This design was run with a modified .lib file in place of the original IHP SG13G2 PDK's. Gate delays, capacitances and power were changed (see the excerpt below), so these are not the results of the original IHP SG13G2. The PDK's .lef, .gds and wire RC files are unchanged.

$ cat src/rtl/peripheral_mpi_pkg.sv
// Shared definitions for the MPI peripheral NoC egress path.
// Flit layout and pointer-width helper.
package peripheral_mpi_pkg;

    localparam int NOC_FLIT_WIDTH = 32;

    typedef struct packed {
        logic                      last;
        logic [NOC_FLIT_WIDTH-1:0] data;
    } noc_flit_t;

    function automatic int ptr_w(input int depth);
        return $clog2(depth) + 1;
    endfunction

endpackage

$ cat src/rtl/peripheral_mpi_noc_buffer_mem.sv
// Flit storage for the NoC egress buffer.
// One synchronous write port, one asynchronous read port.
module peripheral_mpi_noc_buffer_mem #(
    parameter int DEPTH = 16,
    parameter int WIDTH = 33,
    localparam int AW   = $clog2(DEPTH)
) (
    input  logic             clk,
    input  logic             we,
    input  logic [AW-1:0]    waddr,
    input  logic [WIDTH-1:0] wdata,
    input  logic [AW-1:0]    raddr,
    output logic [WIDTH-1:0] rdata
);

    logic [WIDTH-1:0] mem [DEPTH];

    always_ff @(posedge clk) begin
        if (we) begin
            mem[waddr] <= wdata;
        end
    end

    assign rdata = mem[raddr];

endmodule

$ cat src/rtl/peripheral_mpi_noc_buffer.sv
// Store-and-forward NoC flit buffer on the MPI peripheral egress side.
// Packet mode holds flits back until a whole packet (or a full buffer) is present.
module peripheral_mpi_noc_buffer
    import peripheral_mpi_pkg::*;
#(
    parameter int FLIT_WIDTH = NOC_FLIT_WIDTH,
    parameter int DEPTH      = 16,
    parameter int FULLPACKET = 1,
    localparam int PTR_W     = ptr_w(DEPTH)
) (
    input  logic                  clk,
    input  logic                  rst,
    input  logic [FLIT_WIDTH-1:0] in_flit,
    input  logic                  in_last,
    input  logic                  in_valid,
    output logic                  in_ready,
    output logic [FLIT_WIDTH-1:0] out_flit,
    output logic                  out_last,
    output logic                  out_valid,
    input  logic                  out_ready,
    output logic [PTR_W-1:0]      flit_count,
    output logic [PTR_W-1:0]      pkt_count
);

    localparam int AW = PTR_W - 1;

    logic [PTR_W-1:0]    wr_ptr;
    logic [PTR_W-1:0]    rd_ptr;
    logic [PTR_W-1:0]    pkt_q;
    logic [FLIT_WIDTH:0] rd_data;
    logic                empty;
    logic                full;
    logic                wr_en;
    logic                rd_en;
    logic                pkt_in;
    logic                pkt_out;

    peripheral_mpi_noc_buffer_mem #(
        .DEPTH (DEPTH),
        .WIDTH (FLIT_WIDTH + 1)
    ) u_mem (
        .clk   (clk),
        .we    (wr_en),
        .waddr (wr_ptr[AW-1:0]),
        .wdata ({in_last, in_flit}),
        .raddr (rd_ptr[AW-1:0]),
        .rdata (rd_data)
    );

    assign empty = (wr_ptr == rd_ptr);
    assign full  = (wr_ptr[AW-1:0] == rd_ptr[AW-1:0])
                && (wr_ptr[AW] != rd_ptr[AW]);

    assign in_ready = !full;
    assign out_last = rd_data[FLIT_WIDTH];
    assign out_flit = rd_data[FLIT_WIDTH-1:0];

    // Full buffer releases an oversize packet cut-through to avoid deadlock.
    always_comb begin
        out_valid = !empty;
        if (FULLPACKET != 0) begin
            out_valid = !empty && ((pkt_q != '0) || full);
        end
    end

    assign wr_en   = in_valid && in_ready;
    assign rd_en   = out_valid && out_ready;
    assign pkt_in  = wr_en && in_last;
    assign pkt_out = rd_en && out_last;

    always_ff @(posedge clk or negedge rst) begin
        if (!rst) begin
            wr_ptr <= '0;
            rd_ptr <= '0;
            pkt_q  <= '0;
        end else begin
            if (wr_en) begin
                wr_ptr <= wr_ptr + PTR_W'(1);
            end
            if (rd_en) begin
                rd_ptr <= rd_ptr + PTR_W'(1);
            end
            if (pkt_in && !pkt_out) begin
                pkt_q <= pkt_q + PTR_W'(1);
            end else if (pkt_out && !pkt_in) begin
                pkt_q <= pkt_q - PTR_W'(1);
            end
        end
    end

    assign flit_count = wr_ptr - rd_ptr;
    assign pkt_count  = pkt_q;

endmodule

$ cat config.mk
export PLATFORM = ihp-sg13g2
export DESIGN_NAME = peripheral_mpi_noc_buffer
export DESIGN_NICKNAME = d
export VERILOG_FILES = /design/src/rtl/peripheral_mpi_pkg.sv /design/src/rtl/peripheral_mpi_noc_buffer_mem.sv /design/src/rtl/peripheral_mpi_noc_buffer.sv
export SDC_FILE = /design/constraint.sdc
export NUM_CORES = 1
export LEC_CHECK = 0
export BUFFER_PORTS_ARGS = -buffer_cell sg13g2_buf_2
export CORE_MARGIN = 20
export CORE_UTILIZATION = 55
export DETAILED_ROUTE_END_ITERATION = 16
export GPL_TIMING_DRIVEN = 0
export LIB_FILES = /design/modified/sg13g2_stdcell_typ_1p20V_25C.lib
export PLACE_DENSITY = 0.75
export SETUP_SLACK_MARGIN = 0.3
export SYNTH_ARGS = -nofsm -noshare
export SYNTH_HDL_FRONTEND = slang
export SYNTH_SLANG_ARGS = --single-unit
export TNS_END_PERCENT = 100
$ cat constraint.sdc
create_clock -name clk -period 2.7 [get_ports clk]
set_clock_uncertainty 0.05 [all_clocks]
set_input_delay 0.135 -clock clk [delete_from_list [all_inputs] [get_ports clk]]
set_output_delay 0.135 -clock clk [all_outputs]
set_load 0.01 [all_outputs]
$ cat ihp-sg13g2_excerpts/config.mk
# Some lines of ihp-sg13g2/config.mk
# The design's config.mk overrides what is set with ?=.
export DONT_USE_CELLS += \
sg13g2_lgcp_1 \
sg13g2_sighold \
sg13g2_slgcp_1 \
sg13g2_dfrbp_2
export CORE_MARGIN ?= 17.5
export PLACE_DENSITY ?= 0.65
export MIN_ROUTING_LAYER    ?= Metal2
export MAX_ROUTING_LAYER    ?= Metal5
$ cat ihp-sg13g2_excerpts/tech.lef
# Some lines of ihp-sg13g2/lef/sg13g2_tech.lef
LAYER Metal2
  TYPE ROUTING ;
  DIRECTION VERTICAL ;
  PITCH 0.48 ;
  WIDTH 0.20 ;
END Metal2
LAYER Metal3
  TYPE ROUTING ;
  DIRECTION HORIZONTAL ;
  PITCH 0.42 ;
  WIDTH 0.20 ;
END Metal3
LAYER Metal4
  TYPE ROUTING ;
  DIRECTION VERTICAL ;
  PITCH 0.48 ;
  WIDTH 0.20 ;
END Metal4
LAYER Metal5
  TYPE ROUTING ;
  DIRECTION HORIZONTAL ;
  PITCH 0.42 ;
  WIDTH 0.20 ;
END Metal5
# Some lines of ihp-sg13g2/lef/sg13g2_stdcell.lef
SITE CoreSite
  CLASS CORE ;
  SIZE 0.48 BY 3.78 ;
END CoreSite
$ cat ihp-sg13g2_excerpts/setRC.tcl
# Some lines of ihp-sg13g2/setRC.tcl
# kohm/um and pF/um, for estimates until the routed wires are extracted.
set_layer_rc -layer Metal2 -resistance 2.53519E-03 -capacitance 1.69121E-04
set_layer_rc -layer Metal3 -resistance 1.54329E-03 -capacitance 1.82832E-04
set_layer_rc -layer Metal4 -resistance 6.31424E-04 -capacitance 1.66454E-04
set_layer_rc -layer Metal5 -resistance 6.84051E-04 -capacitance 8.57431E-05
set_wire_rc -signal -resistance 2.07259E-03 -capacitance 1.73072E-04
set_wire_rc -clock -resistance 2.48603E-03 -capacitance 1.44812E-04
$ cat ihp-sg13g2_excerpts/modified/cells.lib
/* modified .lib (not the original values) */
/* An excerpt, not the whole library; the values are the modified ones that the flow read. It holds,
   for a selection of cell families, the type with the most total area after synthesis of the first
   run. It also covers part of the worst setup path after synthesis of the first run. Delay tables
   are given for some arcs of that path, cut to the rows and columns near its slews and loads. Where
   several tables fit an arc's edges, the slowest sets its delay; tables that set no delay on this
   path are left out. Further tables are examples, with their first few index points only. Other
   cells, attributes and tables are omitted. */
/* /design/modified/sg13g2_stdcell_typ_1p20V_25C.lib (modified) */
library (sg13g2_stdcell_typ_1p20V_25C) {
  delay_model : table_lookup;
  capacitive_load_unit (1,pf);
  leakage_power_unit : "1pW";
  time_unit : "1ns";
  voltage_unit : "1V";
  input_threshold_pct_fall : 50;
  input_threshold_pct_rise : 50;
  nom_voltage : 1.2;
  output_threshold_pct_fall : 50;
  output_threshold_pct_rise : 50;
  slew_lower_threshold_pct_fall : 20;
  slew_lower_threshold_pct_rise : 20;
  slew_upper_threshold_pct_fall : 80;
  slew_upper_threshold_pct_rise : 80;
  power_lut_template (POWER_7x7ds1) {
    variable_1 : input_transition_time;
    variable_2 : total_output_net_capacitance;
  }
  lu_table_template (TIMING_DELAY_7x7ds1) {
    variable_1 : input_net_transition;
    variable_2 : total_output_net_capacitance;
  }
  power_lut_template (passive_POWER_7x1ds1) {
    variable_1 : input_transition_time;
  }
  cell (sg13g2_a21oi_1) {
    area : 9.072;
    cell_leakage_power : 258.718;
    pin (Y) {
      direction : "output";
      function : "!((A1*A2)+B1)";
      timing () {
        related_pin : "A1";
        timing_sense : negative_unate;
        timing_type : combinational;
        cell_rise (TIMING_DELAY_7x7ds1) {
          index_1 ("0.0186, 0.0966");
          index_2 ("0.001, 0.0234, 0.039");
          values ( \
            "0.0675507, 0.257332, 0.38698", \
            "0.104613, 0.304073, 0.434331" \
          );
        }
      }
    }
    pin (A1) {
      direction : "input";
      capacitance : 0.0036167;
      rise_capacitance : 0.0035831;
      fall_capacitance : 0.0036503;
    }
    pin (A2) {
      direction : "input";
      capacitance : 0.00365939;
      rise_capacitance : 0.00371498;
      fall_capacitance : 0.00360379;
    }
    pin (B1) {
      direction : "input";
      capacitance : 0.00345395;
      rise_capacitance : 0.00353856;
      fall_capacitance : 0.00336935;
    }
  }
  cell (sg13g2_and2_1) {
    area : 9.072;
    cell_leakage_power : 199.535;
    pin (X) {
      direction : "output";
      function : "(A*B)";
    }
    pin (A) {
      direction : "input";
      capacitance : 0.00266969;
      rise_capacitance : 0.00267159;
      fall_capacitance : 0.00266778;
    }
    pin (B) {
      direction : "input";
      capacitance : 0.00266293;
      rise_capacitance : 0.00271897;
      fall_capacitance : 0.00260688;
    }
  }
  cell (sg13g2_and4_2) {
    area : 16.3296;
    pin (X) {
      direction : "output";
      function : "(A*B*C*D)";
      timing () {
        related_pin : "D";
        timing_sense : positive_unate;
        timing_type : combinational;
        cell_rise (TIMING_DELAY_7x7ds1) {
          index_1 ("0.0186, 0.0966, 0.174, 0.3294");
          index_2 ("0.001, 0.0468");
          values ( \
            "0.16631, 0.264272", \
            "0.194634, 0.292965", \
            "0.216129, 0.315252", \
            "0.250304, 0.351965" \
          );
        }
      }
    }
    pin (A) {
      direction : "input";
      capacitance : 0.00249235;
      rise_capacitance : 0.0024832;
      fall_capacitance : 0.00250152;
    }
    pin (B) {
      direction : "input";
      capacitance : 0.00261721;
      rise_capacitance : 0.00265831;
      fall_capacitance : 0.00257612;
    }
    pin (C) {
      direction : "input";
      capacitance : 0.00261491;
      rise_capacitance : 0.00266573;
      fall_capacitance : 0.00256409;
    }
    pin (D) {
      direction : "input";
      capacitance : 0.00262196;
      rise_capacitance : 0.00268266;
      fall_capacitance : 0.00256125;
    }
  }
  cell (sg13g2_buf_4) {
    area : 14.5152;
    pin (X) {
      direction : "output";
      function : "A";
      timing () {
        related_pin : "A";
        timing_sense : positive_unate;
        timing_type : combinational;
        cell_fall (TIMING_DELAY_7x7ds1) {
          index_1 ("0.0186, 0.0966, 0.174");
          index_2 ("0.001, 0.0936, 0.156");
          values ( \
            "0.069938, 0.141844, 0.181506", \
            "0.111827, 0.184862, 0.2247", \
            "0.139468, 0.21484, 0.254642" \
          );
        }
      }
    }
    pin (A) {
      direction : "input";
      capacitance : 0.00333193;
      rise_capacitance : 0.00347328;
      fall_capacitance : 0.0031906;
    }
  }
  cell (sg13g2_buf_8) {
    area : 23.5872;
    cell_leakage_power : 1697.09;
    pin (X) {
      direction : "output";
      function : "A";
      internal_power () {
        related_pin : "A";
        rise_power (POWER_7x7ds1) {
          index_1 ("0.0186, 0.0966, 0.174");
          index_2 ("0.001, 0.1872, 0.312");
          values ( \
            "0.0250961, 0.0279663, 0.0281115", \
            "0.0246017, 0.0265878, 0.0272745", \
            "0.0249106, 0.0261721, 0.0263289" \
          );
        }
      }
    }
    pin (A) {
      direction : "input";
      capacitance : 0.0077092;
      rise_capacitance : 0.00783797;
      fall_capacitance : 0.00758045;
    }
  }
  cell (sg13g2_dfrbpq_1) {
    area : 48.9888;
    cell_leakage_power : 663.671;
    pin (Q) {
      direction : "output";
      function : "IQ";
      timing () {
        related_pin : "CLK";
        timing_sense : non_unate;
        timing_type : rising_edge;
        cell_rise (TIMING_DELAY_7x7ds1) {
          index_1 ("0.0186, 0.0966, 0.174");
          index_2 ("0.001, 0.0234");
          values ( \
            "0.182885, 0.259221", \
            "0.226843, 0.303851", \
            "0.256876, 0.333742" \
          );
        }
      }
    }
    pin (CLK) {
      direction : "input";
      capacitance : 0.00271429;
      rise_capacitance : 0.00290996;
      fall_capacitance : 0.002486;
      internal_power () {
        rise_power (passive_POWER_7x1ds1) {
          index_1 ("0.0186, 0.0966");
          values ( \
            "0.00883744, 0.0085284" \
          );
        }
      }
    }
    pin (D) {
      direction : "input";
      capacitance : 0.00139123;
      rise_capacitance : 0.00138134;
      fall_capacitance : 0.00140113;
    }
    pin (RESET_B) {
      direction : "input";
      capacitance : 0.00498493;
      rise_capacitance : 0.00499466;
      fall_capacitance : 0.00497681;
    }
    ff (IQ,IQN) {
      clear : "RESET_B'";
      clocked_on : "CLK";
      next_state : "D";
    }
  }
  cell (sg13g2_inv_1) {
    area : 5.4432;
    cell_leakage_power : 130.417;
    pin (Y) {
      direction : "output";
      function : "!(A)";
      timing () {
        related_pin : "A";
        timing_sense : negative_unate;
        timing_type : combinational;
        cell_rise (TIMING_DELAY_7x7ds1) {
          index_1 ("0.0186, 0.0966, 0.174");
          index_2 ("0.001, 0.0234");
          values ( \
            "0.0312583, 0.129043", \
            "0.0605468, 0.193616", \
            "0.0751781, 0.244766" \
          );
        }
      }
    }
    pin (A) {
      direction : "input";
      capacitance : 0.00263805;
      rise_capacitance : 0.00268566;
      fall_capacitance : 0.00259045;
    }
  }
  cell (sg13g2_mux2_1) {
    area : 18.144;
    cell_leakage_power : 455.727;
    pin (X) {
      direction : "output";
      function : "(!S*A0)+(S*A1)";
      timing () {
        related_pin : "S";
        timing_sense : negative_unate;
        timing_type : combinational;
        when : "(A0 * !A1)";
        cell_fall (TIMING_DELAY_7x7ds1) {
          index_1 ("0.0186, 0.0966");
          index_2 ("0.001, 0.0234");
          values ( \
            "0.139993, 0.206731", \
            "0.173712, 0.240377" \
          );
        }
      }
      internal_power () {
        related_pin : "S";
        rise_power (POWER_7x7ds1) {
          index_1 ("0.0186, 0.0966");
          index_2 ("0.001, 0.0234, 0.039");
          values ( \
            "0.00707988, 0.00737675, 0.0073982", \
            "0.00700864, 0.00729045, 0.007336" \
          );
        }
      }
    }
    pin (A0) {
      direction : "input";
      capacitance : 0.00300299;
      rise_capacitance : 0.00304885;
      fall_capacitance : 0.00295713;
    }
    pin (A1) {
      direction : "input";
      capacitance : 0.00311538;
      rise_capacitance : 0.00316105;
      fall_capacitance : 0.00306971;
    }
    pin (S) {
      direction : "input";
      capacitance : 0.00545433;
      rise_capacitance : 0.00550432;
      fall_capacitance : 0.00540435;
    }
  }
  cell (sg13g2_nand2_1) {
    area : 7.2576;
    cell_leakage_power : 112.931;
    pin (Y) {
      direction : "output";
      function : "!(A*B)";
    }
    pin (A) {
      direction : "input";
      capacitance : 0.00349198;
      rise_capacitance : 0.00354244;
      fall_capacitance : 0.00344151;
    }
    pin (B) {
      direction : "input";
      capacitance : 0.00360353;
      rise_capacitance : 0.0037462;
      fall_capacitance : 0.00346084;
    }
  }
  cell (sg13g2_nand2_2) {
    area : 10.8864;
    pin (Y) {
      direction : "output";
      function : "!(A*B)";
      timing () {
        related_pin : "B";
        timing_sense : negative_unate;
        timing_type : combinational;
        cell_fall (TIMING_DELAY_7x7ds1) {
          index_1 ("0.0186, 0.0966");
          index_2 ("0.001, 0.0468");
          values ( \
            "0.0332044, 0.131853", \
            "0.0567819, 0.168451" \
          );
        }
      }
    }
    pin (A) {
      direction : "input";
      capacitance : 0.00676586;
      rise_capacitance : 0.00687791;
      fall_capacitance : 0.00665383;
    }
    pin (B) {
      direction : "input";
      capacitance : 0.00691289;
      rise_capacitance : 0.0072023;
      fall_capacitance : 0.00662348;
    }
  }
  cell (sg13g2_nor2b_1) {
    area : 9.072;
    cell_leakage_power : 183.664;
    pin (Y) {
      direction : "output";
      function : "!(A+!B_N)";
      timing () {
        related_pin : "A";
        timing_sense : negative_unate;
        timing_type : combinational;
        cell_rise (TIMING_DELAY_7x7ds1) {
          index_1 ("0.0186, 0.0966");
          index_2 ("0.001, 0.0234, 0.039");
          values ( \
            "0.0462718, 0.220195, 0.338315", \
            "0.0763129, 0.266402, 0.384672" \
          );
        }
      }
    }
    pin (A) {
      direction : "input";
      capacitance : 0.00248496;
      rise_capacitance : 0.00254777;
      fall_capacitance : 0.00242214;
    }
    pin (B_N) {
      direction : "input";
      capacitance : 0.00192604;
      rise_capacitance : 0.00195171;
      fall_capacitance : 0.00190038;
    }
  }
  cell (sg13g2_o21ai_1) {
    area : 9.072;
    cell_leakage_power : 158.3;
    pin (Y) {
      direction : "output";
      function : "!((A1+A2)*B1)";
      timing () {
        related_pin : "A1";
        timing_sense : negative_unate;
        timing_type : combinational;
        cell_rise (TIMING_DELAY_7x7ds1) {
          index_1 ("0.0186, 0.0966, 0.174");
          index_2 ("0.001, 0.0234, 0.039");
          values ( \
            "0.0828835, 0.277297, 0.41042", \
            "0.118232, 0.31748, 0.450953", \
            "0.141216, 0.351869, 0.485831" \
          );
        }
      }
    }
    pin (A1) {
      direction : "input";
      capacitance : 0.00354013;
      rise_capacitance : 0.00363739;
      fall_capacitance : 0.00344287;
    }
    pin (A2) {
      direction : "input";
      capacitance : 0.00350763;
      rise_capacitance : 0.00370392;
      fall_capacitance : 0.00331134;
    }
    pin (B1) {
      direction : "input";
      capacitance : 0.00337011;
      rise_capacitance : 0.0034646;
      fall_capacitance : 0.00327562;
    }
  }
  cell (sg13g2_or2_1) {
    area : 9.072;
    cell_leakage_power : 224.045;
    pin (X) {
      direction : "output";
      function : "(A+B)";
      timing () {
        related_pin : "A";
        timing_sense : positive_unate;
        timing_type : combinational;
        cell_rise (TIMING_DELAY_7x7ds1) {
          index_1 ("0.0186, 0.0966, 0.174");
          index_2 ("0.001, 0.0234");
          values ( \
            "0.0969507, 0.210427", \
            "0.160872, 0.275248", \
            "0.202095, 0.317966" \
          );
        }
      }
    }
    pin (A) {
      direction : "input";
      capacitance : 0.00274031;
      rise_capacitance : 0.00272982;
      fall_capacitance : 0.00275079;
    }
    pin (B) {
      direction : "input";
      capacitance : 0.0025498;
      rise_capacitance : 0.00260735;
      fall_capacitance : 0.00249225;
    }
  }
  cell (sg13g2_tiehi) {
    area : 7.2576;
    cell_leakage_power : 136.455;
    pin (L_HI) {
      direction : "output";
      function : "1";
    }
  }
  cell (sg13g2_xnor2_1) {
    area : 14.5152;
    cell_leakage_power : 321.366;
    pin (Y) {
      direction : "output";
      function : "!(A^B)";
      timing () {
        related_pin : "A";
        timing_sense : non_unate;
        timing_type : combinational;
        cell_rise (TIMING_DELAY_7x7ds1) {
          index_1 ("0.0186, 0.0966");
          index_2 ("0.001, 0.0234, 0.039");
          values ( \
            "0.0598357, 0.205057, 0.303982", \
            "0.0901316, 0.240441, 0.339767" \
          );
        }
      }
    }
    pin (A) {
      direction : "input";
      capacitance : 0.00567801;
      rise_capacitance : 0.00571153;
      fall_capacitance : 0.00564449;
    }
    pin (B) {
      direction : "input";
      capacitance : 0.00513919;
      rise_capacitance : 0.00516071;
      fall_capacitance : 0.00511768;
    }
  }
}
# results with the modified .lib
======== After elaboration in Yosys (flattened, before gate mapping) ========
Memories as Yosys holds them, arrays and structs flattened.
Index checks and enable logic that the tools add are counted.
W data, S select, Z words.
operators by class
  equality and inequality tests ........... 3
  reduce and logical (&&, ||, !) cells .... 15
  muxes and demuxes ....................... 4
  add/sub/neg operators ................... 5
operator list
  cell                   count
  $add A5 B1 Y5 const B  3
  $mux W5                2
  $logic_and A1 B1 Y1    8
  $eq A5 B5 Y1           1
  $reduce_bool A5 Y1     1
  $sub A5 B1 Y5 const B  1
  $sub A5 B5 Y5          1
  $eq A4 B4 Y1           1
  $logic_not A1 Y1       4
  $mux W1                2
  $reduce_bool A2 Y1     1
  $logic_or A1 B1 Y1     1
  $ne A1 B1 Y1           1
word-level totals
  bits in writable memories ............... 528
  input port bits ......................... 37
  output and inout port bits .............. 45
  memories kept ........................... 1
  logic and storage cells ................. 31
  bits in registers ....................... 15
memories
  name       depth  width  read ports  clocked after memory_dff  write ports  line                                 RTL
  u_mem.mem  16     33     1           0                         1            peripheral_mpi_noc_buffer_mem.sv:16  logic [WIDTH-1:0] mem [DEPTH];

======== Longest topological paths before layout ========
Gate-level depths: netlist of the first run.
  depth in word-level cells ............... 9
  mapped depth ............................ 11

======== Modules after synthesis ========
A second synthesis of the first run with hierarchy kept.
second synthesis, totals
  cells, all modules ...................... 1,600
  area, all modules ....................... 46,727.3 sq um
by module, submodules not included
  module                         area an instance (sq um)  cells each  instances
  peripheral_mpi_noc_buffer_mem  45,027.3                  1,498       1
  peripheral_mpi_noc_buffer      1,700.0                   102         1

======== Worst setup path before layout of the first run ========
No wires, ideal clock.
  path kind ............................... register to register
  from .................................... register rd_ptr[1]
  to ...................................... memory u_mem.mem[15][10]
  clock period less this slack ............ 1.689 ns
  buffers on the path ..................... 5
  setup slack ............................. 1.011 ns
  data arrival time ....................... 1.496 ns
  library setup time ...................... 0.143 ns
  required time ........................... 2.507 ns
  cell stages (with the launch flop) ...... 12
  path through ............................ dfrbpq_1 > buf_16 > xnor2_1 > and4_2 > buf_8 > nand2_2 > and4_1 > buf_4 > nand3_1 > buf_4 > buf_8 > mux2_1
on the way
  word-level cells in the longest chain between the ends .. 6
ends and longest elaborated chain
  item                           line                                 RTL
  from (decl)                    peripheral_mpi_noc_buffer.sv:28      logic [PTR_W-1:0] rd_ptr;
  from (signal assigned)         peripheral_mpi_noc_buffer.sv:81      rd_ptr <= rd_ptr + PTR_W'(1);
  $eq A4 B4 Y1                   peripheral_mpi_noc_buffer.sv:51      assign full = (wr_ptr[AW-1:0] == rd_ptr[AW-1:0])
  $logic_and A1 B1 Y1            peripheral_mpi_noc_buffer.sv:52      && (wr_ptr[AW] != rd_ptr[AW]);
  $logic_not A1 Y1               peripheral_mpi_noc_buffer.sv:54      assign in_ready = !full;
  named net in_ready             peripheral_mpi_noc_buffer.sv:16      output logic in_ready,
  $logic_and A1 B1 Y1            peripheral_mpi_noc_buffer.sv:66      assign wr_en = in_valid && in_ready;
  $mux W1                        peripheral_mpi_noc_buffer_mem.sv:19  if (we) begin
  $mux W1 (not written as such)  peripheral_mpi_noc_buffer_mem.sv:20  mem[waddr] <= wdata;
  to (decl)                      peripheral_mpi_noc_buffer_mem.sv:16
The timed path passes the listed nets, and every way through them passes these cells.

======== Final worst setup path of the first run ========
  from .................................... register rd_ptr[1]
  to ...................................... memory u_mem.mem[13][27]
on the way
  word-level cells in the longest chain between the ends .. 6
ends and longest elaborated chain
  item                           line
  $eq A4 B4 Y1                   peripheral_mpi_noc_buffer.sv:51
  $logic_and A1 B1 Y1            peripheral_mpi_noc_buffer.sv:52
  $logic_not A1 Y1               peripheral_mpi_noc_buffer.sv:54
  $logic_and A1 B1 Y1            peripheral_mpi_noc_buffer.sv:66
  $mux W1                        peripheral_mpi_noc_buffer_mem.sv:19
  $mux W1 (not written as such)  peripheral_mpi_noc_buffer_mem.sv:20
Every way passes these cells.

======== The excerpt's cells in the synthesized netlist of the first run ========
instances and area
  cell type         count  area (sq um)
  dfrbpq_1          543    26,600.9
  mux2_1            534    9,688.9
  buf_8             35     825.6
  buf_4             23     333.8
  xnor2_1           15     217.7
  nand2_1           14     101.6
  and2_1            6      54.4
  nor2b_1           5      45.4
  a21oi_1           4      36.3
  inv_1             5      27.2
  o21ai_1           2      18.1
  and4_2            1      16.3
  nand2_2           1      10.9
  or2_1             1      9.1
  tiehi             1      7.3
  other types (17)  331    8,221.0
  all cells         1,521  46,214.6

======== Cell delays on the worst setup path before layout of the first run ========
No wires, ideal clock.
launch
  path kind ............................... register to register
  clock arrival at the launching flip-flop .. 0.0000 ns
arc by arc
  cell type  timing arc  edge in and out  slew at the input (ns)  fanout  load capacitance (pF)  cell delay (ns)  output arrival (ns)
  dfrbpq_1   CLK->Q      rise->rise       0.0000                  1       0.0156                 0.2221           0.2221
  buf_16     A->X        rise->rise       0.0856                  6       0.0234                 0.1040           0.3260
  xnor2_1    A->Y        rise->rise       0.0258                  2       0.0078                 0.1071           0.4332
  and4_2     D->X        rise->rise       0.1048                  1       0.0078                 0.2116           0.6448
  buf_8      A->X        rise->rise       0.0514                  4       0.0219                 0.0896           0.7344
  nand2_2    B->Y        rise->fall       0.0291                  6       0.0256                 0.0902           0.8246
  and4_1     D->X        fall->fall       0.1187                  1       0.0032                 0.1281           0.9527
  buf_4      A->X        fall->fall       0.0264                  6       0.0224                 0.0908           1.0435
  nand3_1    C->Y        fall->rise       0.0360                  1       0.0035                 0.0452           1.0886
  buf_4      A->X        rise->rise       0.0513                  7       0.0455                 0.1399           1.2286
  buf_8      A->X        rise->rise       0.0697                  10      0.0550                 0.1142           1.3428
  mux2_1     S->X        rise->fall       0.0475                  1       0.0014                 0.1537           1.4965
end of the path
  data arrival time ....................... 1.4965 ns
  required time ........................... 2.5071 ns
  setup slack ............................. 1.0106 ns

# results with the modified .lib
==> results.sh, run 1 <==
export IMPL_viasPerCell=6.139
export IMPL_rrSetupSlack_ns=0.42
export IMPL_drt_first_pass_iters=5
export IMPL_wire_per_inst_um=39.23
export IMPL_hp_class="in -> reg"
export IMPL_critPathSlowestCell="buf_1"
export IMPL_power_leakage_nw=4629
export IMPL_dp_hpwl_um=66740
export IMPL_reg2reg_depth=12
export IMPL_drcViolationCount=0
export IMPL_cts_buffers=85
export IMPL_final_cell_mix="dfrbpq_1, mux2_1, tiehi, mux4_1, buf_1"
export IMPL_pwr_share_clk_pct=20.2
export IMPL_fin_crit_sh_pct=84.51
export IMPL_insertion_delay_ns=0.36
export IMPL_grt_pass1_vias=15810
export IMPL_final_setup_viol_count=0
export IMPL_dieArea_um2=108800
export IMPL_switching_share_pct=26.98
export IMPL_drt_iter0_drc=626
export IMPL_dieHeight_um=329.9
export IMPL_synth_warnings=1
export IMPL_multi_input_area_um2=16930
export IMPL_synth_avg_cell_area_um2=30.38
export IMPL_end_kind="register"
export IMPL_whs_path_depth=2
export IMPL_port_buffer_count=47
export IMPL_cp_slowest_stage_delay_ns=0.36
export IMPL_drv_fanout=1
export IMPL_io_pins=82
export IMPL_synth_cells=1521
export IMPL_start_util_pct=56.32
export IMPL_grt_busiest_layer="Metal2"
export IMPL_fin_util_pct=68.62
export IMPL_globalplace_congestion=0.4744
export IMPL_gr_usage_metal4_pct=0.1370
export IMPL_worstSetupStartpointType="register"
export IMPL_yosysUniqueCellTypes=32
export IMPL_grtUsageTotal_pct=10.88
export IMPL_path_max_fanout=8
export IMPL_fin_crit_ns=2.282
export IMPL_htreeDepth=4
export IMPL_via_count=14270
export IMPL_crit_type="reg -> reg"
export IMPL_cts_sinks=543
export IMPL_num_fill_cells=3220
export IMPL_status="finished, violations left"
export IMPL_tightestPinTransition_ns=0.5074
export IMPL_synth_area_leaders="dfrbpq_1, mux2_1, mux4_1, buf_8, buf_1"
export IMPL_slew_viol_final=0
export IMPL_drv_cap=0
export IMPL_grt_pass1_wl_um=132200
export IMPL_antenna_left=0
export IMPL_nets=2350
export IMPL_antenna_found_initial=0
export IMPL_critPathRequiredTime_ns=2.86
export IMPL_synth_top_cell_by_area="dfrbpq_1"
export IMPL_critPathArrivalTime_ns=2.45
export IMPL_use_metal2_pct=26.23
export IMPL_cts_buffer_depth=3
export IMPL_p_sw_mw=7.922
export IMPL_antenna_cells=0
export IMPL_fin_cells=2324
export IMPL_die_x_um=329.9
export IMPL_grt_ovfl_total=0
export IMPL_hold_violations=0
export IMPL_cts_tree="done"
export IMPL_drive_above_1_share_pct=13.17
export IMPL_power_frac_comb_pct=30.9
export IMPL_fmax_mhz=438.2
export IMPL_crit_chain="buf_16 -> xnor2_1 -> and4_2 -> buf_8 -> nand2_2 -> nand4_1 -> buf_2 -> nor2_1 -> buf_4 -> buf_8 -> buf_1 -> mux2_1"
export IMPL_rsz0062_at_grt="false"
export IMPL_routed_wl_um=91170
export IMPL_syn_to_final_growth_pct=21.83
export IMPL_dp_cells=2216
export IMPL_syn_area_um2=46210
export IMPL_violations="max-fanout violations"
export IMPL_slew_headroom_pct=79.76
export IMPL_placement_rows=75
export IMPL_synth_top_area_share_pct=57.56
export IMPL_grt_max_degree=17
export IMPL_final_common_cell="dfrbpq_1"
export IMPL_nWellTaps=0
export IMPL_root_buffer="buf_16"
export IMPL_seqCellArea_um2=26600
export IMPL_ir_worst_vdd_mv=14.22
export IMPL_ys_seq_elements=543
export IMPL_ys_seq_area_share_pct=57.56
export IMPL_power_density_nw_per_um2=521.5
export IMPL_internal_power_mw=21.44
export IMPL_grt_util_metal3_pct=17.95
export IMPL_sequentialPowerShare_pct=48.9
export IMPL_coreArea_um2=82060
export IMPL_critPathMostFrequentCell="buf_8"
export IMPL_clk_pin_slew_ns=0.03
## layer usage
layer	wire length [µm]	share of wire (%)
Metal2	48570	53
Metal3	41430	45
Metal4	1171	1.3
Metal5	4	0.0044
## state kept, by name, summed over array words and instances, names as in the netlist
signal,count
u_mem.mem,528
pkt_count,5
rd_ptr,5
wr_ptr,5
## through the flow
step                      hold WS, ns  setup TNS (ns)  setup slack (ns)  cell area [µm²]  total power [mW]
after floorplan                0.1985               0             1.011            50040             20.32
after global placement         0.2770               0            0.4125            50470             22.83
after detailed placement       0.2779          -1.189           -0.2023            51340             23.34
after CTS                    0.001738               0            0.2948            56190             29.39
after global routing          0.01926               0            0.2983            56300             30.54
final                         0.04655               0            0.4181            56300             29.36
## cell families after synthesis
kind of cell,count (synthesis),share of synthesized area [%]
xor gates and xnor gates,24,0.7538
and+or+nand+nor,56,1.190
DFF,543,57.56
other,1,0.01570
AOI/OAI and AO/OA,6,0.1178
muxes,699,34.57
buffers and inverters,192,5.795
## power groups by stage
stage	sequential [mW]	clock [mW]	combinational [mW]
after floorplan	13.9	0	6.41
after global placement	14.2	0	8.59
after detailed placement	14.4	0	8.93
after CTS	14.4	5.94	9.10
after global routing	14.6	6.22	9.71
final	14.4	5.93	9.07
## worst max-delay path: cells and delay by family (launching register included)
kind | cells | cell delay (ns)
simple gates | 4 | 0.46
xor+xnor | 1 | 0.12
buf+inv | 6 | 1.02
flops | 1 | 0.23
mux | 1 | 0.26
## synthesized netlist by cell type
master,instances
nor2_1,5
nor2b_2,1
mux2_1,534
a21oi_1,4
and4_1,2
buf_4,23
nor3_2,1
buf_2,12
nor4_1,1
buf_1,103
nand3_1,2
or2_1,1
nor3_1,1
dfrbpq_1,543
and4_2,1
o21ai_1,2
mux4_1,165
buf_8,35
and3_1,2
xor2_1,9
nor4_2,2
nor2_2,3
nand2_1,14
buf_16,14
nand4_1,3
tiehi,1
xnor2_1,15
inv_1,5
nand2_2,1
nor2b_1,5
nand2b_1,5
and2_1,6
## what timing repair did
| item | CTS | global route |
|---|---|---|
| resized for setup | 76 | 33 |
| pin swaps | 0 | 1 |
| setup buffers | 0 | 1 |
| endpoints found under the hold margin | 21 | 0 |
| gates cloned | 0 | 0 |
| endpoints found under the setup margin | 49 | 221 |
| hold buffers | 9 | 0 |
## worst paths after layout
| path | from | to |
|---|---|---|
| worst max-delay path | rd_ptr[1] | u_mem.mem[13][27] |
| worst min-delay path | in_flit[17] | u_mem.mem[0][17] |
| worst max register to register | rd_ptr[1] | u_mem.mem[13][27] |
| worst min register to register | wr_ptr[4] | wr_ptr[4] |
| max in group asynchronous | rst | rd_ptr[3] |
| min in group asynchronous | rst | pkt_count[3] |
## area by class of cell
| class | instances | area share (%) |
|---|---|---|
| multi-input combinational | 785 | 30.07 |
| inverter | 5 | 0.04834 |
| buffer | 187 | 4.782 |
| clock buffer | 97 | 7.815 |
| tie | 528 | 6.806 |
| sequential | 543 | 47.24 |
| clock inverter | 1 | 0.009667 |
| timing repair buffer | 178 | 3.229 |
No activity file was read; power rests on OpenSTA's default activity.
==> run 2, diff against run 1 <==
==> constraint.sdc (replaced) <==
create_clock -name clk -period 2.3 [get_ports clk]
set_clock_uncertainty 0.05 [all_clocks]
set_input_delay 0.115 -clock clk [delete_from_list [all_inputs] [get_ports clk]]
set_output_delay 0.115 -clock clk [all_outputs]
set_load 0.01 [all_outputs]
# results with the modified .lib
==> run 2 against run 1 <==
Effect of this change:
- the run still ends with max-fanout violations unresolved
- cell count up 1.9%
- clock power up 18%
- critical path depth down 1
- clock-buffer cell count unchanged
- critical path type unchanged
- power up 21%
- core utilization up 2.9 points
- via count up 2.2%
- worst setup slack worse by 0.072 ns
- register-to-register slack worse by 0.07 ns
- worst hold slack worse by 0.0088 ns
- critical endpoint is now u_mem.mem[8][10]
- sequential cell count unchanged
- sequential power up 17%
==> results.sh, run 2 (synthesized netlist as in run 1, its figures left out) <==
export IMPL_status="finished, violations left"
export IMPL_violations="max-fanout violations"
export IMPL_critPathArrivalTime_ns=2.12
export IMPL_crit_family="buffers and inverters"
export IMPL_worstSetupStartpointType="register"
export IMPL_nWellTaps=0
export IMPL_grt_pass1_wl_um=134500
export IMPL_final_common_cell="dfrbpq_1"
export IMPL_critPathSlowestCell="and4_2"
export IMPL_routed_wl_um=93780
export IMPL_drv_cap=0
export IMPL_dieArea_um2=108800
export IMPL_fin_crit_sh_pct=84.93
export IMPL_path_buf_inv=5
export IMPL_port_buffer_count=47
export IMPL_slew_headroom_pct=87.68
export IMPL_fmax_mhz=511.9
export IMPL_rsz0062_at_grt="true"
export IMPL_wire_per_inst_um=39.60
export IMPL_clk_pin_slew_ns=0.03
export IMPL_hp_class="in -> reg"
export IMPL_cp_slowest_stage_delay_ns=0.25
export IMPL_io_pins=82
export IMPL_drcViolationCount=0
export IMPL_final_setup_viol_count=0
export IMPL_placement_rows=75
export IMPL_antenna_found_initial=0
export IMPL_ir_worst_vdd_mv=11.40
export IMPL_drv_fanout=1
export IMPL_coreArea_um2=82060
export IMPL_grtUsageTotal_pct=11.10
export IMPL_tightestPinTransition_ns=0.3088
export IMPL_crit_chain="buf_16 -> xnor2_1 -> and4_2 -> buf_8 -> nand2_2 -> and4_2 -> and2_1 -> buf_4 -> buf_4 -> buf_4 -> mux2_1"
export IMPL_cts_tree="done"
export IMPL_via_count=14590
export IMPL_antenna_left=0
export IMPL_htreeDepth=4
export IMPL_viasPerCell=6.160
export IMPL_power_leakage_nw=4475
export IMPL_hold_violations=0
export IMPL_globalplace_congestion=0.4744
export IMPL_die_x_um=329.9
export IMPL_total_power_mw=35.46
export IMPL_power_density_nw_per_um2=604.4
export IMPL_path_max_fanout=8
export IMPL_metal3_length_um=41760
export IMPL_drt_first_pass_iters=4
export IMPL_nets=2394
export IMPL_grt_ovfl_total=0
export IMPL_drt_metal2_wl_um=50370
export IMPL_cts_buffers=85
export IMPL_dieHeight_um=329.9
export IMPL_syn_to_final_growth_pct=26.94
export IMPL_root_buffer="buf_16"
export IMPL_start_util_pct=56.32
export IMPL_cts_buffer_depth=3
export IMPL_largest_register_ffs=528
export IMPL_fin_crit_ns=1.953
export IMPL_drive_above_1_share_pct=15.33
export IMPL_cts_sinks=543
export IMPL_antenna_cells=0
export IMPL_top_register="u_mem.mem"
export IMPL_insertion_delay_ns=0.36
export IMPL_routed_wl_metal4_um=1493
export IMPL_grt_max_degree=17
export IMPL_final_cell_mix="dfrbpq_1, mux2_1, tiehi, mux4_1, buf_16"
export IMPL_crit_type="reg -> reg"
export IMPL_grt_pass1_vias=16010
export IMPL_fin_util_pct=71.49
export IMPL_critPathRequiredTime_ns=2.47
export IMPL_drt_iter0_drc=671
export IMPL_critPathMostFrequentCell="buf_4"
export IMPL_slew_viol_final=0
export IMPL_num_fill_cells=3011
export IMPL_dp_hpwl_um=66740
export IMPL_end_kind="register"
-- run 2: cell types whose count changed in the layout (fill, tap and decap cells not counted), sizes merged --
cell	previous run	this run
dlygate4sd3	9	28
buf	453	478
-- run 2: final timing paths --
kind                                endpoint  cells past startpoint  slack [ns]        start
setup / recovery            u_mem.mem[8][10]                     11        0.35    rd_ptr[1]
hold / removal             u_mem.mem[11][22]                      2        0.04  in_flit[22]
setup reg to reg            u_mem.mem[8][10]                     11        0.35    rd_ptr[1]
hold reg to reg                    wr_ptr[4]                      1        0.28    wr_ptr[4]
max in group asynchronous          rd_ptr[3]                      2        1.96          rst
min in group asynchronous       pkt_count[3]                      2        0.18          rst
-- run 2: area by class of cell --
cell class	instances	area [µm²]	share of cell area [%]
Clock inverter	1	5.443	0.009279
Clock buffer	97	4400	7.500
Sequential cell	543	26610	45.35
Multi-Input combinational cell	785	16960	28.91
Inverter	5	27.22	0.04639
Buffer	187	3224	5.496
Timing Repair Buffer	222	3609	6.152
Tie cell	528	3832	6.532
-- run 2: per-layer routing --
layer | part of all wire [%] | GRT usage [%] | vias up
Metal3 | 45 | 18.11 | 184
Metal2 | 54 | 26.79 | 6985
Metal1 | - | - | 7410
Metal5 | 0.17 | 0.05684 | -
Metal4 | 1.6 | 0.3015 | 9
-- run 2: stage by stage --
step	instances	setup WS (ns)	setup TNS [ns]	cell area, µm²	hold WS, ns
4_1_cts	2347	0.2436	0	57770	0.003778
5_1_grt	2368	0.2457	0	58660	0.01288
2_1_floorplan	2048	0.6106	0	50040	0.1785
6_report	2368	0.3466	0	58660	0.03780
3_3_place_gp	2095	0.03252	0	50470	0.2770
3_5_place_dp	2216	-0.5823	-11.78	51340	0.2779
-- run 2: power by group --
part	switching [mW]	internal, mW
logic	5.13	6.45
clock network	2.81	4.16
registers	1.67	15.2
-- run 2: repair_timing --
action / 4_1_cts / 5_1_grt
endpoints found under the hold margin: 108 / 5
cloned: 0 / 0
pin swaps: 3 / 10
gates resized for setup: 286 / 60
setup endpoints to repair: 418 / 395
hold buffers: 26 / 2
setup buffers: 7 / 19
